--- src/rtl/vga_timing_pkg.sv ---
// rtl/vga_timing_pkg.sv - shared VGA 640x480 timing constants and vertical state encoding
package vga_timing_pkg;

  localparam int H_TOTAL = 1600;
  localparam int V_SYNC  = 2;
  localparam int V_BP    = 29;
  localparam int V_DISP  = 480;
  localparam int V_FP    = 10;
  localparam int V_SCALE = 5;

  localparam logic [13:0] ROW_STRIDE = 14'h40;

  localparam int H_W   = 11;
  localparam int VL_W  = 9;
  localparam int REP_W = 3;

  localparam logic [1:0] VS_SYNC = 2'd0;
  localparam logic [1:0] VS_BP   = 2'd1;
  localparam logic [1:0] VS_DISP = 2'd2;
  localparam logic [1:0] VS_FP   = 2'd3;

  function automatic logic [1:0] vs_next(input logic [1:0] s);
    case (s)
      VS_SYNC: vs_next = VS_BP;
      VS_BP:   vs_next = VS_DISP;
      VS_DISP: vs_next = VS_FP;
      default: vs_next = VS_SYNC;
    endcase
  endfunction

endpackage

--- src/rtl/vga_line_counter.sv ---
// rtl/vga_line_counter.sv - horizontal period counter with end-of-line tick, shared with the horizontal unit
module vga_line_counter
  import vga_timing_pkg::*;
#(
  parameter int P_H_TOTAL = H_TOTAL
) (
  input  logic           clk_i,
  input  logic           resetn_i,
  input  logic           enable_i,
  output logic [H_W-1:0] hcount_o,
  output logic           line_tick_o
);

  logic [H_W-1:0] hcount_q, hcount_d;
  logic           last;

  assign last        = int'(hcount_q) == P_H_TOTAL - 1;
  assign line_tick_o = resetn_i && enable_i && last;
  assign hcount_o    = hcount_q;

  always_comb begin
    hcount_d = hcount_q;
    if (enable_i) hcount_d = last ? '0 : hcount_q + 1'b1;
  end

  always_ff @(posedge clk_i) begin
    if (!resetn_i) hcount_q <= '0;
    else           hcount_q <= hcount_d;
  end

endmodule

--- src/rtl/vga_vsync_ctrl.sv ---
// rtl/vga_vsync_ctrl.sv - vertical sequencer: line FSM, v_sync/display window, VRAM row scaler
// Optional frame counter output under VGA_FRAME_COUNT_EN.
module vga_vsync_ctrl
  import vga_timing_pkg::*;
#(
  parameter int P_H_TOTAL = H_TOTAL,
  parameter int P_V_SYNC  = V_SYNC,
  parameter int P_V_BP    = V_BP,
  parameter int P_V_DISP  = V_DISP,
  parameter int P_V_FP    = V_FP,
  parameter int P_V_SCALE = V_SCALE
) (
  input  logic        clk,
  input  logic        reset,
  input  logic        enable,
  output logic        v_sync,
  output logic        h_sync_en,
  output logic        line_tick,
  output logic        frame_start,
  output logic [13:0] row_addr
`ifdef VGA_FRAME_COUNT_EN
  ,
  output logic [7:0]  frame_cnt
`endif
);

  logic [H_W-1:0]   hcount;
  logic [1:0]       state_q, state_d;
  logic [VL_W-1:0]  vline_q, vline_d;
  logic [6:0]       row_idx_q, row_idx_d;
  logic [REP_W-1:0] rep_q, rep_d;
  logic [13:0]      row_addr_q, row_addr_d;
  logic             v_sync_q, h_sync_en_q;
  int               state_len;
  logic             state_end;

  vga_line_counter #(.P_H_TOTAL(P_H_TOTAL)) u_line (
    .clk_i       (clk),
    .resetn_i    (reset),
    .enable_i    (enable),
    .hcount_o    (hcount),
    .line_tick_o (line_tick)
  );

  always_comb begin
    case (state_q)
      VS_SYNC: state_len = P_V_SYNC;
      VS_BP:   state_len = P_V_BP;
      VS_DISP: state_len = P_V_DISP;
      default: state_len = P_V_FP;
    endcase
  end

  assign state_end = int'(vline_q) == state_len - 1;

  always_comb begin
    state_d    = state_q;
    vline_d    = vline_q;
    row_idx_d  = row_idx_q;
    rep_d      = rep_q;
    row_addr_d = row_addr_q;
    if (line_tick) begin
      if (state_end) begin
        state_d = vs_next(state_q);
        vline_d = '0;
      end else begin
        vline_d = vline_q + 1'b1;
      end
      // The last display line never advances the row: the front porch keeps showing the final row.
      if (state_q == VS_DISP && !state_end) begin
        if (int'(rep_q) == P_V_SCALE - 1) begin
          rep_d      = '0;
          row_idx_d  = row_idx_q + 1'b1;
          row_addr_d = row_addr_q + ROW_STRIDE;
        end else begin
          rep_d = rep_q + 1'b1;
        end
      end
      if (state_q == VS_FP && state_end) begin
        rep_d      = '0;
        row_idx_d  = '0;
        row_addr_d = '0;
      end
    end
  end

  always_ff @(posedge clk) begin
    if (!reset) begin
      state_q     <= VS_SYNC;
      vline_q     <= '0;
      row_idx_q   <= '0;
      rep_q       <= '0;
      row_addr_q  <= '0;
      v_sync_q    <= 1'b0;
      h_sync_en_q <= 1'b0;
    end else begin
      state_q    <= state_d;
      vline_q    <= vline_d;
      row_idx_q  <= row_idx_d;
      rep_q      <= rep_d;
      row_addr_q <= row_addr_d;
      if (enable) begin
        v_sync_q    <= state_q != VS_SYNC;
        h_sync_en_q <= state_q == VS_DISP;
      end
    end
  end

  assign frame_start = reset && enable && state_q == VS_SYNC && vline_q == '0 && hcount == '0;
  assign v_sync      = v_sync_q;
  assign h_sync_en   = h_sync_en_q;
  assign row_addr    = row_addr_q;

`ifdef VGA_FRAME_COUNT_EN
  logic [7:0] frame_cnt_q;

  always_ff @(posedge clk) begin
    if (!reset)           frame_cnt_q <= '0;
    else if (frame_start) frame_cnt_q <= frame_cnt_q + 1'b1;
  end

  assign frame_cnt = frame_cnt_q;
`endif

endmodule

--- config.mk ---
export PLATFORM = ihp-sg13g2
export DESIGN_NAME = vga_vsync_ctrl
export DESIGN_NICKNAME = d
export VERILOG_FILES = /design/src/rtl/vga_timing_pkg.sv /design/src/rtl/vga_line_counter.sv /design/src/rtl/vga_vsync_ctrl.sv
export SDC_FILE = /design/constraint.sdc
export NUM_CORES = 1
export LEC_CHECK = 0
export BUFFER_PORTS_ARGS = -buffer_cell sg13g2_buf_2
export CAP_MARGIN = 25
export CORE_MARGIN = 24
export CORE_UTILIZATION = 64
export CTS_CLUSTER_SIZE = 5
export DETAILED_ROUTE_END_ITERATION = 8
export PLACE_DENSITY = 0.95
export SYNTH_ARGS = -nofsm -noshare
export SYNTH_HDL_FRONTEND = slang
export SYNTH_SLANG_ARGS = --single-unit
--- constraint.sdc ---
create_clock -name clk -period 2.23 [get_ports clk]
set_clock_uncertainty 0.15 [all_clocks]
set_input_delay 0.1115 -clock clk [delete_from_list [all_inputs] [get_ports clk]]
set_output_delay 0.1115 -clock clk [all_outputs]
set_load 0.05 [all_outputs]
==> reports/results.ini, run 1 <==
[power_and_ir_drop]
cellPowerDensity_mw_per_mm2=272
leakagePower_nw=115
ir_worst_vdd_v=0.00228
net_switching_share_of_the_total_power=0.155
share_comb_of_total_power=0.038
pwr-share-seq=0.711
power.share.clock=0.251
net-switching-power_uw=187
total_power_mw=1.20
cell_internal_pwr_mw=1.02

[min_path]
hold_start=reset
hold_path_class=input port to flip-flop

[setup_path]
critical_path_start_type=flip-flop
critical_path_class=flip-flop to flip-flop
regToRegSetupSlack_ns=0.29
cp_data_required_time_ns=2.18
crit_fanout=8
critical_path.reg2reg.startpoint=state_q[0]
ff_to_ff_end=row_addr[10]
timing.reg2reg.worst_path_depth=7
critical_path.startpoint=state_q[0]
worstPathArrival_ns=1.90
crit_path_end_kind=flip-flop
capturing_element_of_the_worst_setup_path=row_addr[10]

[timing]
worst-slew-pin-transition_ns=0.397
final.min_clock_period_ns=1.94
grt_setup_unrepaired=no
timing.slew.headroom=0.841
fin_setup_tns_ns=0
hold_slack_ns=0.0558
final_max_tran_viols=0
period_share=0.872
finalHoldViolCount=0
report.final.setup_viol=0
number_of_max_fanout_violations_in_the_final_report=0
max_freq_ghz=0.514

[global_route]
global_route.usage.total=0.0643
grt_start_max_net_pins=9
via_count_of_the_first_global_routing_pass=1893
global_route_overflow=0
number_of_antenna_violations_at_the_first_check_in_global_routing=0
grt_pass1_wl_microns=11600

[logic_synthesis]
synth-seq-area-share=0.432
synth_cells=262
post_syn_area_sq_mm=0.00397
synth.ff_latch_count=35
number_of_distinct_library_cells_after_synthesis=36
ys.warnings.count=1
postSynthAreaPerCell_sq_um=15.2
ys_dominant_reg_cell=sg13g2_dfrbpq_1

[route]
drc_errors=0
vias_per_cell=6.26
totalWireLength_microns=7000
routed-via-count=2015
drt_pass1_iterations=4
detail_route.iter0.violations=137
detail_route.wl_per_cell_microns=21.7
antenna_violating_nets_post_route=0

[outcome]
status=finished clean

[finish]
antenna-diode-count=0
nets=322
final_layout_size_suffix_gt1_frac=0.0963
area_delta_synth_final_pct=11.5
final_core_util=0.744
final_design_area_no_fill_sq_mm=0.00443

[clock_tree]
tritoncts=done
cts.sinks=35
clock_tree.htree_level_count=3
post_cts_hold_buffer_count=0
path_clk_slew_ns=0.04
cts-root-buf=sg13g2_buf_4
tritoncts.num_buffers=9
clock_latency_ns=0.22
post-cts-setup-buffer-count=0
post_cts.resized_instances=0
cts_max_path_buffers=2

[die]
die_w_microns=127
placementRows=20
chipHeight_microns=127
fp.coreArea_sq_mm=0.00595
dieArea_sq_mm=0.0161
initial_utilization=0.667
tap_cells=0
pin_count=21

[place]
post-dp-hpwl_microns=5450
portBuffers=14
placement.cell_area_sq_mm=0.00427
finalWeightedCongestion=0.495

[flow_run]
maxCapViolCount=0

Yosys cell counts, types with 2 or more instances:
cell type	number	share of area
sg13g2_a21oi_1	11	0.025
sg13g2_nor4_1	7	0.019
sg13g2_dfrbpq_1	35	0.43
sg13g2_xor2_1	11	0.040
sg13g2_buf_8	3	0.018
sg13g2_nand2b_1	10	0.023
sg13g2_a22oi_1	4	0.011
sg13g2_nor2_1	29	0.053
sg13g2_buf_1	11	0.020
sg13g2_buf_2	2	0.0046
sg13g2_nor2b_1	6	0.014
sg13g2_nand3b_1	4	0.013
sg13g2_inv_1	14	0.019
sg13g2_mux2_1	2	0.0091
sg13g2_xnor2_1	6	0.022
sg13g2_a221oi_1	5	0.018
sg13g2_and2_1	8	0.018
sg13g2_and3_1	3	0.0096
sg13g2_nand2_1	18	0.033
sg13g2_nor3_1	6	0.014
sg13g2_o21ai_1	10	0.023
sg13g2_or3_1	2	0.0064
sg13g2_and4_2	3	0.012
sg13g2_or4_1	2	0.0073
sg13g2_nand4_1	14	0.038
sg13g2_a21o_1	8	0.026
sg13g2_nand3_1	19	0.043
worst min-delay path by stage:
stage | cells after the start | slack, ns | end
2_1_floorplan | 3 | 0.14 | u_line.hcount_o[0]
3_3_place_gp | 2 | 0.17 | row_addr[11]
3_5_place_dp | 2 | 0.19 | row_addr[8]
4_1_cts | 4 | 0.05 | row_addr[12]
5_1_grt | 4 | 0.06 | row_addr[12]
6_report | 4 | 0.06 | row_addr[12]
power by group through the flow:
stage                     registers [mW]  logic [mW]  clock network (mW)
after floorplan                    0.866      0.0385                   0
after global routing               0.855      0.0513               0.338
after CTS                          0.855      0.0442               0.310
after detailed placement           0.866      0.0438                   0
after global placement             0.866      0.0436                   0
final                              0.855      0.0462               0.301
final cells by class:
class,count,area [sq um]
multi-input cells,194,1980
clock buffers,9,131
inverters,14,76.2
tie cells,41,298
clock inverters,5,27.2
repair buffers,24,200
flip-flops and latches,35,1710
fillers,257,1520
sequential cells by signal, indices dropped and copies added, names as in the netlist:
name / cells
row_addr: 8
u_line.hcount_o: 11
state_q: 2
vline_q: 9
rep_q: 3
h_sync_en: 1
v_sync: 1
per-layer routing:
| metal | GRT usage | up-vias | wire, microns |
|---|---|---|---|
| Metal5 | 0 | - | 66 |
| Metal4 | 0.00558 | 8 | 563 |
| Metal3 | 0.0882 | 100 | 2760 |
| Metal2 | 0.175 | 896 | 3610 |
| Metal1 | - | 1011 | - |
worst max-delay path, stage by stage, from the launching register on:
cell and delay, ns:
sg13g2_dfrbpq_1 0.27, sg13g2_buf_1 0.15, sg13g2_xor2_1 0.14, sg13g2_nand4_1 0.17, sg13g2_a22oi_1 0.29, sg13g2_nand4_1 0.38
sg13g2_and3_1 0.17, sg13g2_mux2_1 0.11
kinds of logic after synthesis:
| family | synth area share |
|---|---|
| and+or+nand+nor | 0.322 |
| AOI/OAI and AO/OA | 0.106 |
| DFF | 0.432 |
| buffers and inverters | 0.0653 |
| xor gates and xnor gates | 0.0621 |
| muxes | 0.00914 |
| other | 0.00365 |
stage by stage:
stage	cells	worst slack, ns
2_1_floorplan	301	0.477
3_3_place_gp	308	0.407
3_5_place_dp	308	0.333
4_1_cts	322	0.322
5_1_grt	322	0.155
6_report	322	0.285
cells in the final DEF (no fill, tap or decap), types with 9 or more instances in the layout:
cell type,n
sg13g2_xor2_1,11
sg13g2_dfrbpq_1,35
sg13g2_nand4_1,14
sg13g2_a21oi_1,11
sg13g2_nand3_1,19
sg13g2_buf_2,14
sg13g2_buf_1,10
sg13g2_nand2_1,18
sg13g2_nand2b_1,10
sg13g2_o21ai_1,10
sg13g2_buf_4,9
sg13g2_nor2_1,29
sg13g2_inv_1,19
sg13g2_tiehi,35
(Power assumes the default switching activity.)
==> inputs of run 2 (changes only) <==
--- a/config.mk
+++ b/config.mk
@@ -5,10 +5,11 @@
 export SDC_FILE = /design/constraint.sdc
 export NUM_CORES = 1
 export LEC_CHECK = 0
+export ABC_AREA = 1
 export BUFFER_PORTS_ARGS = -buffer_cell sg13g2_buf_2
 export CAP_MARGIN = 25
 export CORE_MARGIN = 24
-export CORE_UTILIZATION = 64
+export CORE_UTILIZATION = 63
 export CTS_CLUSTER_SIZE = 5
 export DETAILED_ROUTE_END_ITERATION = 8
 export PLACE_DENSITY = 0.95
==> run 2 against run 1 <==
Against the previous run:
- count of clock-buffer cells in the layout is the same
- wire length fell by 9.8%
- area after synthesis down 6.7%
- global-route usage is 0.44 points lower
- cell count is 4.7% higher
- largest power group unchanged
- maximum frequency shrank 5.5%
- design area fell by 3.4%
- critical path type is now input port to output port
- first-iteration DRC count shrank 20%
- utilization grew 3.6 points
==> reports/results.ini, run 2 <==
[outcome]
status=finished clean  ; unchanged

[global_route]
grtUsagemetal3=0.0877  ; was 0.0882
grt_pass1_wl_microns=10600  ; was 11,600 microns
global_route_overflow=0  ; unchanged
global_route.usage.metal4=0  ; was 0.00558
globalRoutemetal2Util=0.160  ; was 0.175
grt_busiest_layer=Metal2  ; unchanged
grt_start_max_net_pins=9  ; unchanged
global_route.usage.total=0.0599  ; was 0.0643
via_count_of_the_first_global_routing_pass=1858  ; was 1,893
number_of_antenna_violations_at_the_first_check_in_global_routing=0  ; unchanged

[logic_synthesis]
synth_top_area_cell=sg13g2_dfrbpq_1  ; unchanged
postSynthAreaPerCell_sq_um=13.6  ; was 15.2 sq um
post_syn_area_sq_mm=0.00371  ; was 0.00397 sq mm
synth_top_cells_by_count=sg13g2_nand2_1, sg13g2_nor2_1, sg13g2_dfrbpq_1  ; was sg13g2_dfrbpq_1, sg13g2_nor2_1, sg13g2_nand3_1
yosysTopAreaCellShare=0.463  ; was 0.432
ys_dominant_reg_cell=sg13g2_dfrbpq_1  ; unchanged
yosys.cell_count.top_type=sg13g2_nand2_1  ; was sg13g2_dfrbpq_1
synth-seq-area-share=0.463  ; was 0.432
synth.ff_latch_count=35  ; unchanged
number_of_distinct_library_cells_after_synthesis=29  ; was 36
synth.area.top_cells=sg13g2_dfrbpq_1, sg13g2_nand2_1, sg13g2_nor2_1, sg13g2_nor3_1, sg13g2_inv_1  ; was sg13g2_dfrbpq_1, sg13g2_nor2_1, sg13g2_nand3_1, sg13g2_xor2_1, sg13g2_nand4_1
synth_cells=272  ; was 262
ys.warnings.count=1  ; unchanged

[clock_tree]
path_clk_slew_ns=0.04  ; about the same
tritoncts=done  ; unchanged
post_cts_hold_buffer_count=3  ; was 0
post_cts.resized_instances=0  ; unchanged
cts_max_path_buffers=2  ; unchanged
post-cts-setup-buffer-count=0  ; unchanged
cts.sinks=35  ; unchanged
cts-root-buf=sg13g2_buf_4  ; unchanged
tritoncts.num_buffers=9  ; unchanged
clock_latency_ns=0.23  ; was 0.22 ns
clock_tree.htree_level_count=3  ; unchanged

[setup_path]
timing.critical_path.slowest_stage_cell=sg13g2_dlygate4sd3_1  ; was sg13g2_nand4_1
cp_slowest_stage_delay_ns=0.34  ; was 0.38 ns
crit_fanout=8  ; unchanged
ff_to_ff_end=vline_q[7]  ; was row_addr[10]
timing.critical_path.max_delay_family=buffers and inverters  ; was simple AND/OR/NAND/NOR gates
cp_data_required_time_ns=1.97  ; was 2.18 ns
critical_path_start_type=input port  ; was flip-flop
critical_path_class=input port to output port  ; was flip-flop to flip-flop
crit_path_end_kind=output port  ; was flip-flop
timing.reg2reg.worst_path_depth=11  ; was 7
critical_path.cell_chain=dlygate4sd3_1, buf_2, inv_4, nor3_2, nand2_2, nor3_2, nand3_1, inv_2, buf_1, buf_2  ; was buf_1, xor2_1, nand4_1, a22oi_1, nand4_1, and3_1, mux2_1
critical_path.n_buffers_inverters=6  ; was 1
worstPathArrival_ns=1.80  ; was 1.90 ns
critical_path.reg2reg.startpoint=u_line.hcount_o[0]  ; was state_q[0]
regToRegSetupSlack_ns=0.33  ; was 0.29 ns

[timing]
grt_setup_unrepaired=no  ; unchanged
max_freq_ghz=0.486  ; was 0.514 GHz
report.final.setup_viol=0  ; unchanged
period_share=0.923  ; was 0.872
finalHoldViolCount=0  ; unchanged
number_of_max_fanout_violations_in_the_final_report=0  ; unchanged
timing.slew.headroom=0.863  ; was 0.841
final.min_clock_period_ns=2.06  ; was 1.94 ns
fin_setup_tns_ns=0  ; unchanged
final_max_tran_viols=0  ; unchanged
worst-slew-pin-transition_ns=0.345  ; was 0.397 ns

[place]
place_inst=320  ; was 308
post-dp-hpwl_microns=4970  ; was 5450 microns
finalWeightedCongestion=0.486  ; was 0.495
portBuffers=14  ; unchanged
placement.cell_area_sq_mm=0.00407  ; was 0.00427 sq mm

[route]
detail_route.iter0.violations=109  ; was 137
vias_per_cell=5.53  ; was 6.26
routed-via-count=1865  ; was 2,015
antenna_violating_nets_post_route=0  ; unchanged
totalWireLength_microns=6310  ; was 7000 microns
drt_pass1_iterations=4  ; unchanged
drc_errors=0  ; unchanged
detail_route.wl_per_cell_microns=18.7  ; was 21.7 microns

[die]
initial_utilization=0.676  ; was 0.667
die_w_microns=125  ; was 127 microns
dieArea_sq_mm=0.0156  ; was 0.0161 sq mm
chipHeight_microns=125  ; was 127 microns
tap_cells=0  ; unchanged
fp.coreArea_sq_mm=0.00548  ; was 0.00595 sq mm
pin_count=21  ; unchanged
placementRows=19  ; was 20

[power_and_ir_drop]
cellPowerDensity_mw_per_mm2=282  ; was 272 mW/mm^2
leakagePower_nw=95.1  ; was 115 nW
ir_worst_vdd_v=0.00265  ; was 0.00228 V
total_power_mw=1.21  ; was 1.20 mW

[finish]
final_cell_mix=sg13g2_nand2_1, sg13g2_nor2_1, sg13g2_inv_1  ; was sg13g2_dfrbpq_1, sg13g2_tiehi, sg13g2_nor2_1
final_cells=337  ; was 322
antenna-diode-count=0  ; unchanged
nets=337  ; was 322
final_layout_size_suffix_gt1_frac=0.116  ; was 0.0963
final_design_area_no_fill_sq_mm=0.00428  ; was 0.00443 sq mm
area_delta_synth_final_pct=15.4  ; was 11.5%
flip_flop_count_of_the_largest_register_after_layout=11  ; unchanged
final_common_cell=sg13g2_nand2_1

[min_path]
hold_start=u_line.hcount_o[7]  ; was reset
timing.hold.worst_endpoint=u_line.hcount_o[7]  ; was row_addr[12]
hold_path_class=flip-flop to flip-flop  ; was input port to flip-flop
hold_depth=2  ; was 4

[flow_run]
maxCapViolCount=0  ; unchanged

[run 2: changes by cell type in the layout (fill, tap and decap cells not counted), sizes merged, moves of 7 or more]
cell / change
a21o: -7
and2: -8
inv: +19
nand2: +26
nand4: -9
nor2: +16
nor3: +16
xor2: -8
[run 2: cells by family (layout without fill, tap and decap cells)]
kind of cell	count (synthesis)	count (layout)	share of synthesized area
other	2	41	0.00392
AND/OR/NAND/NOR	155	155	0.358
flip-flops	35	35	0.463
buffers and inverters	44	70	0.0749
XOR/XNOR	7	7	0.0274
AO/OA/AOI/OAI	29	29	0.0734
[run 2: final cells by class]
type | instances | area [sq um]
clock buffers | 9 | 131
clock inverters | 5 | 27.2
fillers | 240 | 1200
inverters | 33 | 187
multi-input cells | 191 | 1700
flip-flops and latches | 35 | 1710
tie cells | 41 | 298
repair buffers | 23 | 220
[run 2: power by group]
part	total, mW	internal, mW	switching, mW
logic	0.0468	0.0105	0.0362
clock network	0.304	0.154	0.149
registers	0.855	0.853	0.00283
total	1.21	1.02	0.188
[run 2: metal layers]
metal | vias to the layer above | wire length, microns | share of wire
Metal1 | 994 | - | -
Metal5 | - | 3 | 0.00048
Metal2 | 816 | 3400 | 0.54
Metal4 | 2 | 198 | 0.031
Metal3 | 53 | 2700 | 0.43
[run 2: per-stage QoR]
| step | hold WS, ns | worst slack [ns] | util |
|---|---|---|---|
| after global routing | 0.163 | 0.0234 | 0.780 |
| after floorplan | 0.0336 | 0.620 | - |
| final | 0.152 | 0.172 | 0.780 |
| after detailed placement | 0.140 | 0.341 | 0.742 |
| after CTS | 0.152 | 0.174 | 0.780 |
| after global placement | 0.125 | 0.423 | 0.742 |
[run 2: how the worst max path moves through the flow]
stage | startpoint | end | slack [ns] | cells after the start
floorplan | u_line.hcount_o[0] | row_addr[10] | 0.62 | 11
global placement | u_line.hcount_o[0] | vline_q[5] | 0.42 | 9
detailed placement | enable | vline_q[7] | 0.34 | 12
CTS | enable | line_tick | 0.17 | 10
global route | enable | line_tick | 0.02 | 10
finish | enable | line_tick | 0.17 | 10
[run 2: tightest hold or removal path: stages, from the launching register on]
cell             delay [ns]
sg13g2_dfrbpq_1        0.18
sg13g2_a21oi_1         0.05
sg13g2_nor3_1          0.04
==> inputs of run 3 (changes only) <==
--- a/config.mk
+++ b/config.mk
@@ -9,10 +9,10 @@
 export BUFFER_PORTS_ARGS = -buffer_cell sg13g2_buf_2
 export CAP_MARGIN = 25
 export CORE_MARGIN = 24
-export CORE_UTILIZATION = 63
+export CORE_UTILIZATION = 53
 export CTS_CLUSTER_SIZE = 5
 export DETAILED_ROUTE_END_ITERATION = 8
-export PLACE_DENSITY = 0.95
+export PLACE_DENSITY = 0.86
 export SYNTH_ARGS = -nofsm -noshare
 export SYNTH_HDL_FRONTEND = slang
 export SYNTH_SLANG_ARGS = --single-unit
==> constraint.sdc (replaced) <==
create_clock -name clk -period 1.8 [get_ports clk]
set_clock_uncertainty 0.15 [all_clocks]
set_input_delay 0.09 -clock clk [delete_from_list [all_inputs] [get_ports clk]]
set_output_delay 0.09 -clock clk [all_outputs]
set_load 0.05 [all_outputs]
==> run 3 against run 2 <==
Against the previous run:
- combinational power increased by 25%
- via count decreased by 0.91%
- die area increased by 11%
- non-clock buffer count increased by 6
- register-to-register slack got worse by 0.16 ns
- critical path type is now input port to flip-flop
- sequential share of layout area decreased by 0.47 points
- first-iteration DRC count increased by 17%
- cell count increased by 1.8%
- hold slack got worse by 0.0080 ns
- largest power group unchanged
- sequential power increased by 24%
- power increased by 24%
- design area increased by 1.2%
==> reports/results.ini, run 3 (synthesis results as in run 2) <==
[finish]
final_cells=343  ; was 337
flip_flop_count_of_the_largest_register_after_layout=11  ; unchanged
antenna-diode-count=0  ; unchanged
final_design_area_no_fill_sq_mm=0.00433  ; was 0.00428 sq mm
final_cell_mix=sg13g2_nand2_1, sg13g2_nor2_1, sg13g2_inv_1, sg13g2_dfrbpq_1, sg13g2_tiehi  ; was sg13g2_nand2_1, sg13g2_nor2_1, sg13g2_inv_1
final_layout_size_suffix_gt1_frac=0.122  ; was 0.116
area_delta_synth_final_pct=16.7  ; was 15.4%
final_common_cell=sg13g2_nand2_1  ; unchanged
nets=343  ; was 337

[die]
placementRows=21  ; was 19
initial_utilization=0.559  ; was 0.676
tap_cells=0  ; unchanged
fp.coreArea_sq_mm=0.00663  ; was 0.00548 sq mm
dieArea_sq_mm=0.0173  ; was 0.0156 sq mm
die_w_microns=132  ; was 125 microns
chipHeight_microns=132  ; was 125 microns
pin_count=21  ; unchanged

[route]
drt_pass1_iterations=4  ; unchanged
drt-metal2-wl_microns=3300  ; was 3400 microns
detail_route.iter0.violations=127  ; was 109
routed-via-count=1848  ; was 1,865
detail_route.wl_per_cell_microns=18.3  ; was 18.7 microns
metal3RoutedLength_microns=2760  ; was 2700 microns
totalWireLength_microns=6290  ; was 6310 microns
antenna_violating_nets_post_route=0  ; unchanged
vias_per_cell=5.39  ; was 5.53
detailroute.wirelength.metal4_microns=228  ; was 198 microns
drc_errors=0  ; unchanged

[place]
post-dp-hpwl_microns=4870  ; was 4970 microns
finalWeightedCongestion=0.485  ; was 0.486
place_ws_ns=0.0990  ; was 0.341 ns
portBuffers=14  ; unchanged
place_inst=325  ; was 320
placement.cell_area_sq_mm=0.00411  ; was 0.00407 sq mm

[timing]
timing.slew.headroom=0.859  ; was 0.863
worst-slew-pin-transition_ns=0.355  ; was 0.345 ns
grt_setup_unrepaired=no  ; unchanged
number_of_max_fanout_violations_in_the_final_report=0  ; unchanged
final_max_tran_viols=0  ; unchanged
report.final.setup_viol=0  ; unchanged
fin_setup_tns_ns=0  ; unchanged
hold_slack_ns=0.144  ; was 0.152 ns
period_share=0.928
final_critical_path_setup_slack_ns=0.129  ; was 0.172 ns
finalHoldViolCount=0  ; unchanged
max_freq_ghz=0.598
final.min_clock_period_ns=1.67

[setup_path]
worstPathArrival_ns=1.63  ; was 1.80 ns
timing.reg2reg.worst_path_depth=12  ; was 11
cp_data_required_time_ns=1.76  ; was 1.97 ns
critical_path.cell_chain=dlygate4sd3_1, buf_2, inv_4, nor3_2, nand2_2, nor3_2, nand3_1, inv_2, nand3_1, buf_1, nor2_2, nor2_1, nor2_2  ; was dlygate4sd3_1, buf_2, inv_4, nor3_2, nand2_2, nor3_2, nand3_1, inv_2, buf_1, buf_2
critical_path.reg2reg.startpoint=state_q[0]  ; was u_line.hcount_o[0]
crit_path_end_kind=flip-flop  ; was output port
timing.critical_path.slowest_stage_cell=sg13g2_dlygate4sd3_1  ; unchanged
cp_slowest_stage_delay_ns=0.34  ; about the same
regToRegSetupSlack_ns=0.17  ; was 0.33 ns
ff_to_ff_end=row_addr[9]  ; was vline_q[7]
crit_fanout=8  ; unchanged
critical_path_class=input port to flip-flop  ; was input port to output port
critical_path_start_type=input port  ; unchanged

[clock_tree]
cts.sinks=35  ; unchanged
clock_tree.htree_level_count=3  ; unchanged
cts-root-buf=sg13g2_buf_4  ; unchanged
tritoncts.num_buffers=9  ; unchanged
tritoncts=done  ; unchanged
cts_max_path_buffers=2  ; unchanged
clock_latency_ns=0.23  ; about the same
path_clk_slew_ns=0.04  ; about the same

[flow_run]
maxCapViolCount=0  ; unchanged

[min_path]
hold_path_class=flip-flop to flip-flop  ; unchanged
hold_depth=2  ; unchanged
timing.hold.worst_endpoint=u_line.hcount_o[7]  ; unchanged
hold_start=u_line.hcount_o[7]  ; unchanged

[global_route]
grt_start_max_net_pins=9  ; unchanged
number_of_antenna_violations_at_the_first_check_in_global_routing=0  ; unchanged
via_count_of_the_first_global_routing_pass=1871  ; was 1,858
global_route_overflow=0  ; unchanged
grt_pass1_wl_microns=10600  ; about the same
global_route.usage.total=0.0536  ; was 0.0599

[power_and_ir_drop]
leakagePower_nw=161  ; was 95.1 nW
cellPowerDensity_mw_per_mm2=346  ; was 282 mW/mm^2
ir_worst_vdd_v=0.00504  ; was 0.00265 V

[outcome]
status=finished clean  ; unchanged

## run 3: cell types whose count changed in the layout (fill, tap and decap cells not counted)
cell | before | now
sg13g2_inv_2 | 1 | 2
sg13g2_buf_1 | 6 | 11
sg13g2_nand2_2 | 4 | 5
sg13g2_inv_1 | 36 | 35
sg13g2_buf_2 | 14 | 15
sg13g2_nand2_1 | 41 | 40
## run 3: power by group
part / switching [mW] / internal [mW]
Sequential: 0.00355 / 1.06
Combinational: 0.0454 / 0.0133
Clock: 0.186 / 0.191
## run 3: worst max-delay path by stage
stage,from,to,slack (ns),cells past startpoint
CTS,state_q[0],row_addr[9],0.07,12
floorplan,u_line.hcount_o[0],row_addr[10],0.19,11
global route,state_q[0],row_addr[10],0.01,12
global placement,state_q[0],row_addr[6],0.23,11
detailed placement,state_q[0],row_addr[6],0.1,11
finish,enable,row_addr[9],0.13,13
## run 3: metrics by stage
step	util	power, mW
6_report	0.653	1.50
3_5_place_dp	0.619	1.13
3_3_place_gp	0.619	1.12
2_1_floorplan	-	1.11
4_1_cts	0.651	1.50
5_1_grt	0.653	1.56
## run 3: per-layer routing
layer,vias to the layer above,global-route usage,share of wire
Metal5,-,0,0
Metal4,0,0,0.036
Metal3,46,0.0835,0.44
Metal2,802,0.137,0.52
Metal1,1000,-,-
## run 3: worst max-delay path, delay by kind of cell
kind | cells | cell delay [ns]
AND/OR/NAND/NOR | 8 | 0.69
buffers and inverters | 5 | 0.83
## run 3: what timing repair did
action	CTS	global route
setup endpoints to repair	0	10
hold endpoints to repair	4	0
setup buffers	0	1
gates resized for setup	0	3
hold buffers	3	0
## run 3: final cells by class
type / instances / area [sq um]
Tie cell: 41 / 298
Inverter: 33 / 189
Clock inverter: 5 / 27.2
Fill cell: 344 / 2300
Multi-Input combinational cell: 191 / 1700
Clock buffer: 9 / 131
Timing Repair Buffer: 29 / 265
Sequential cell: 35 / 1710
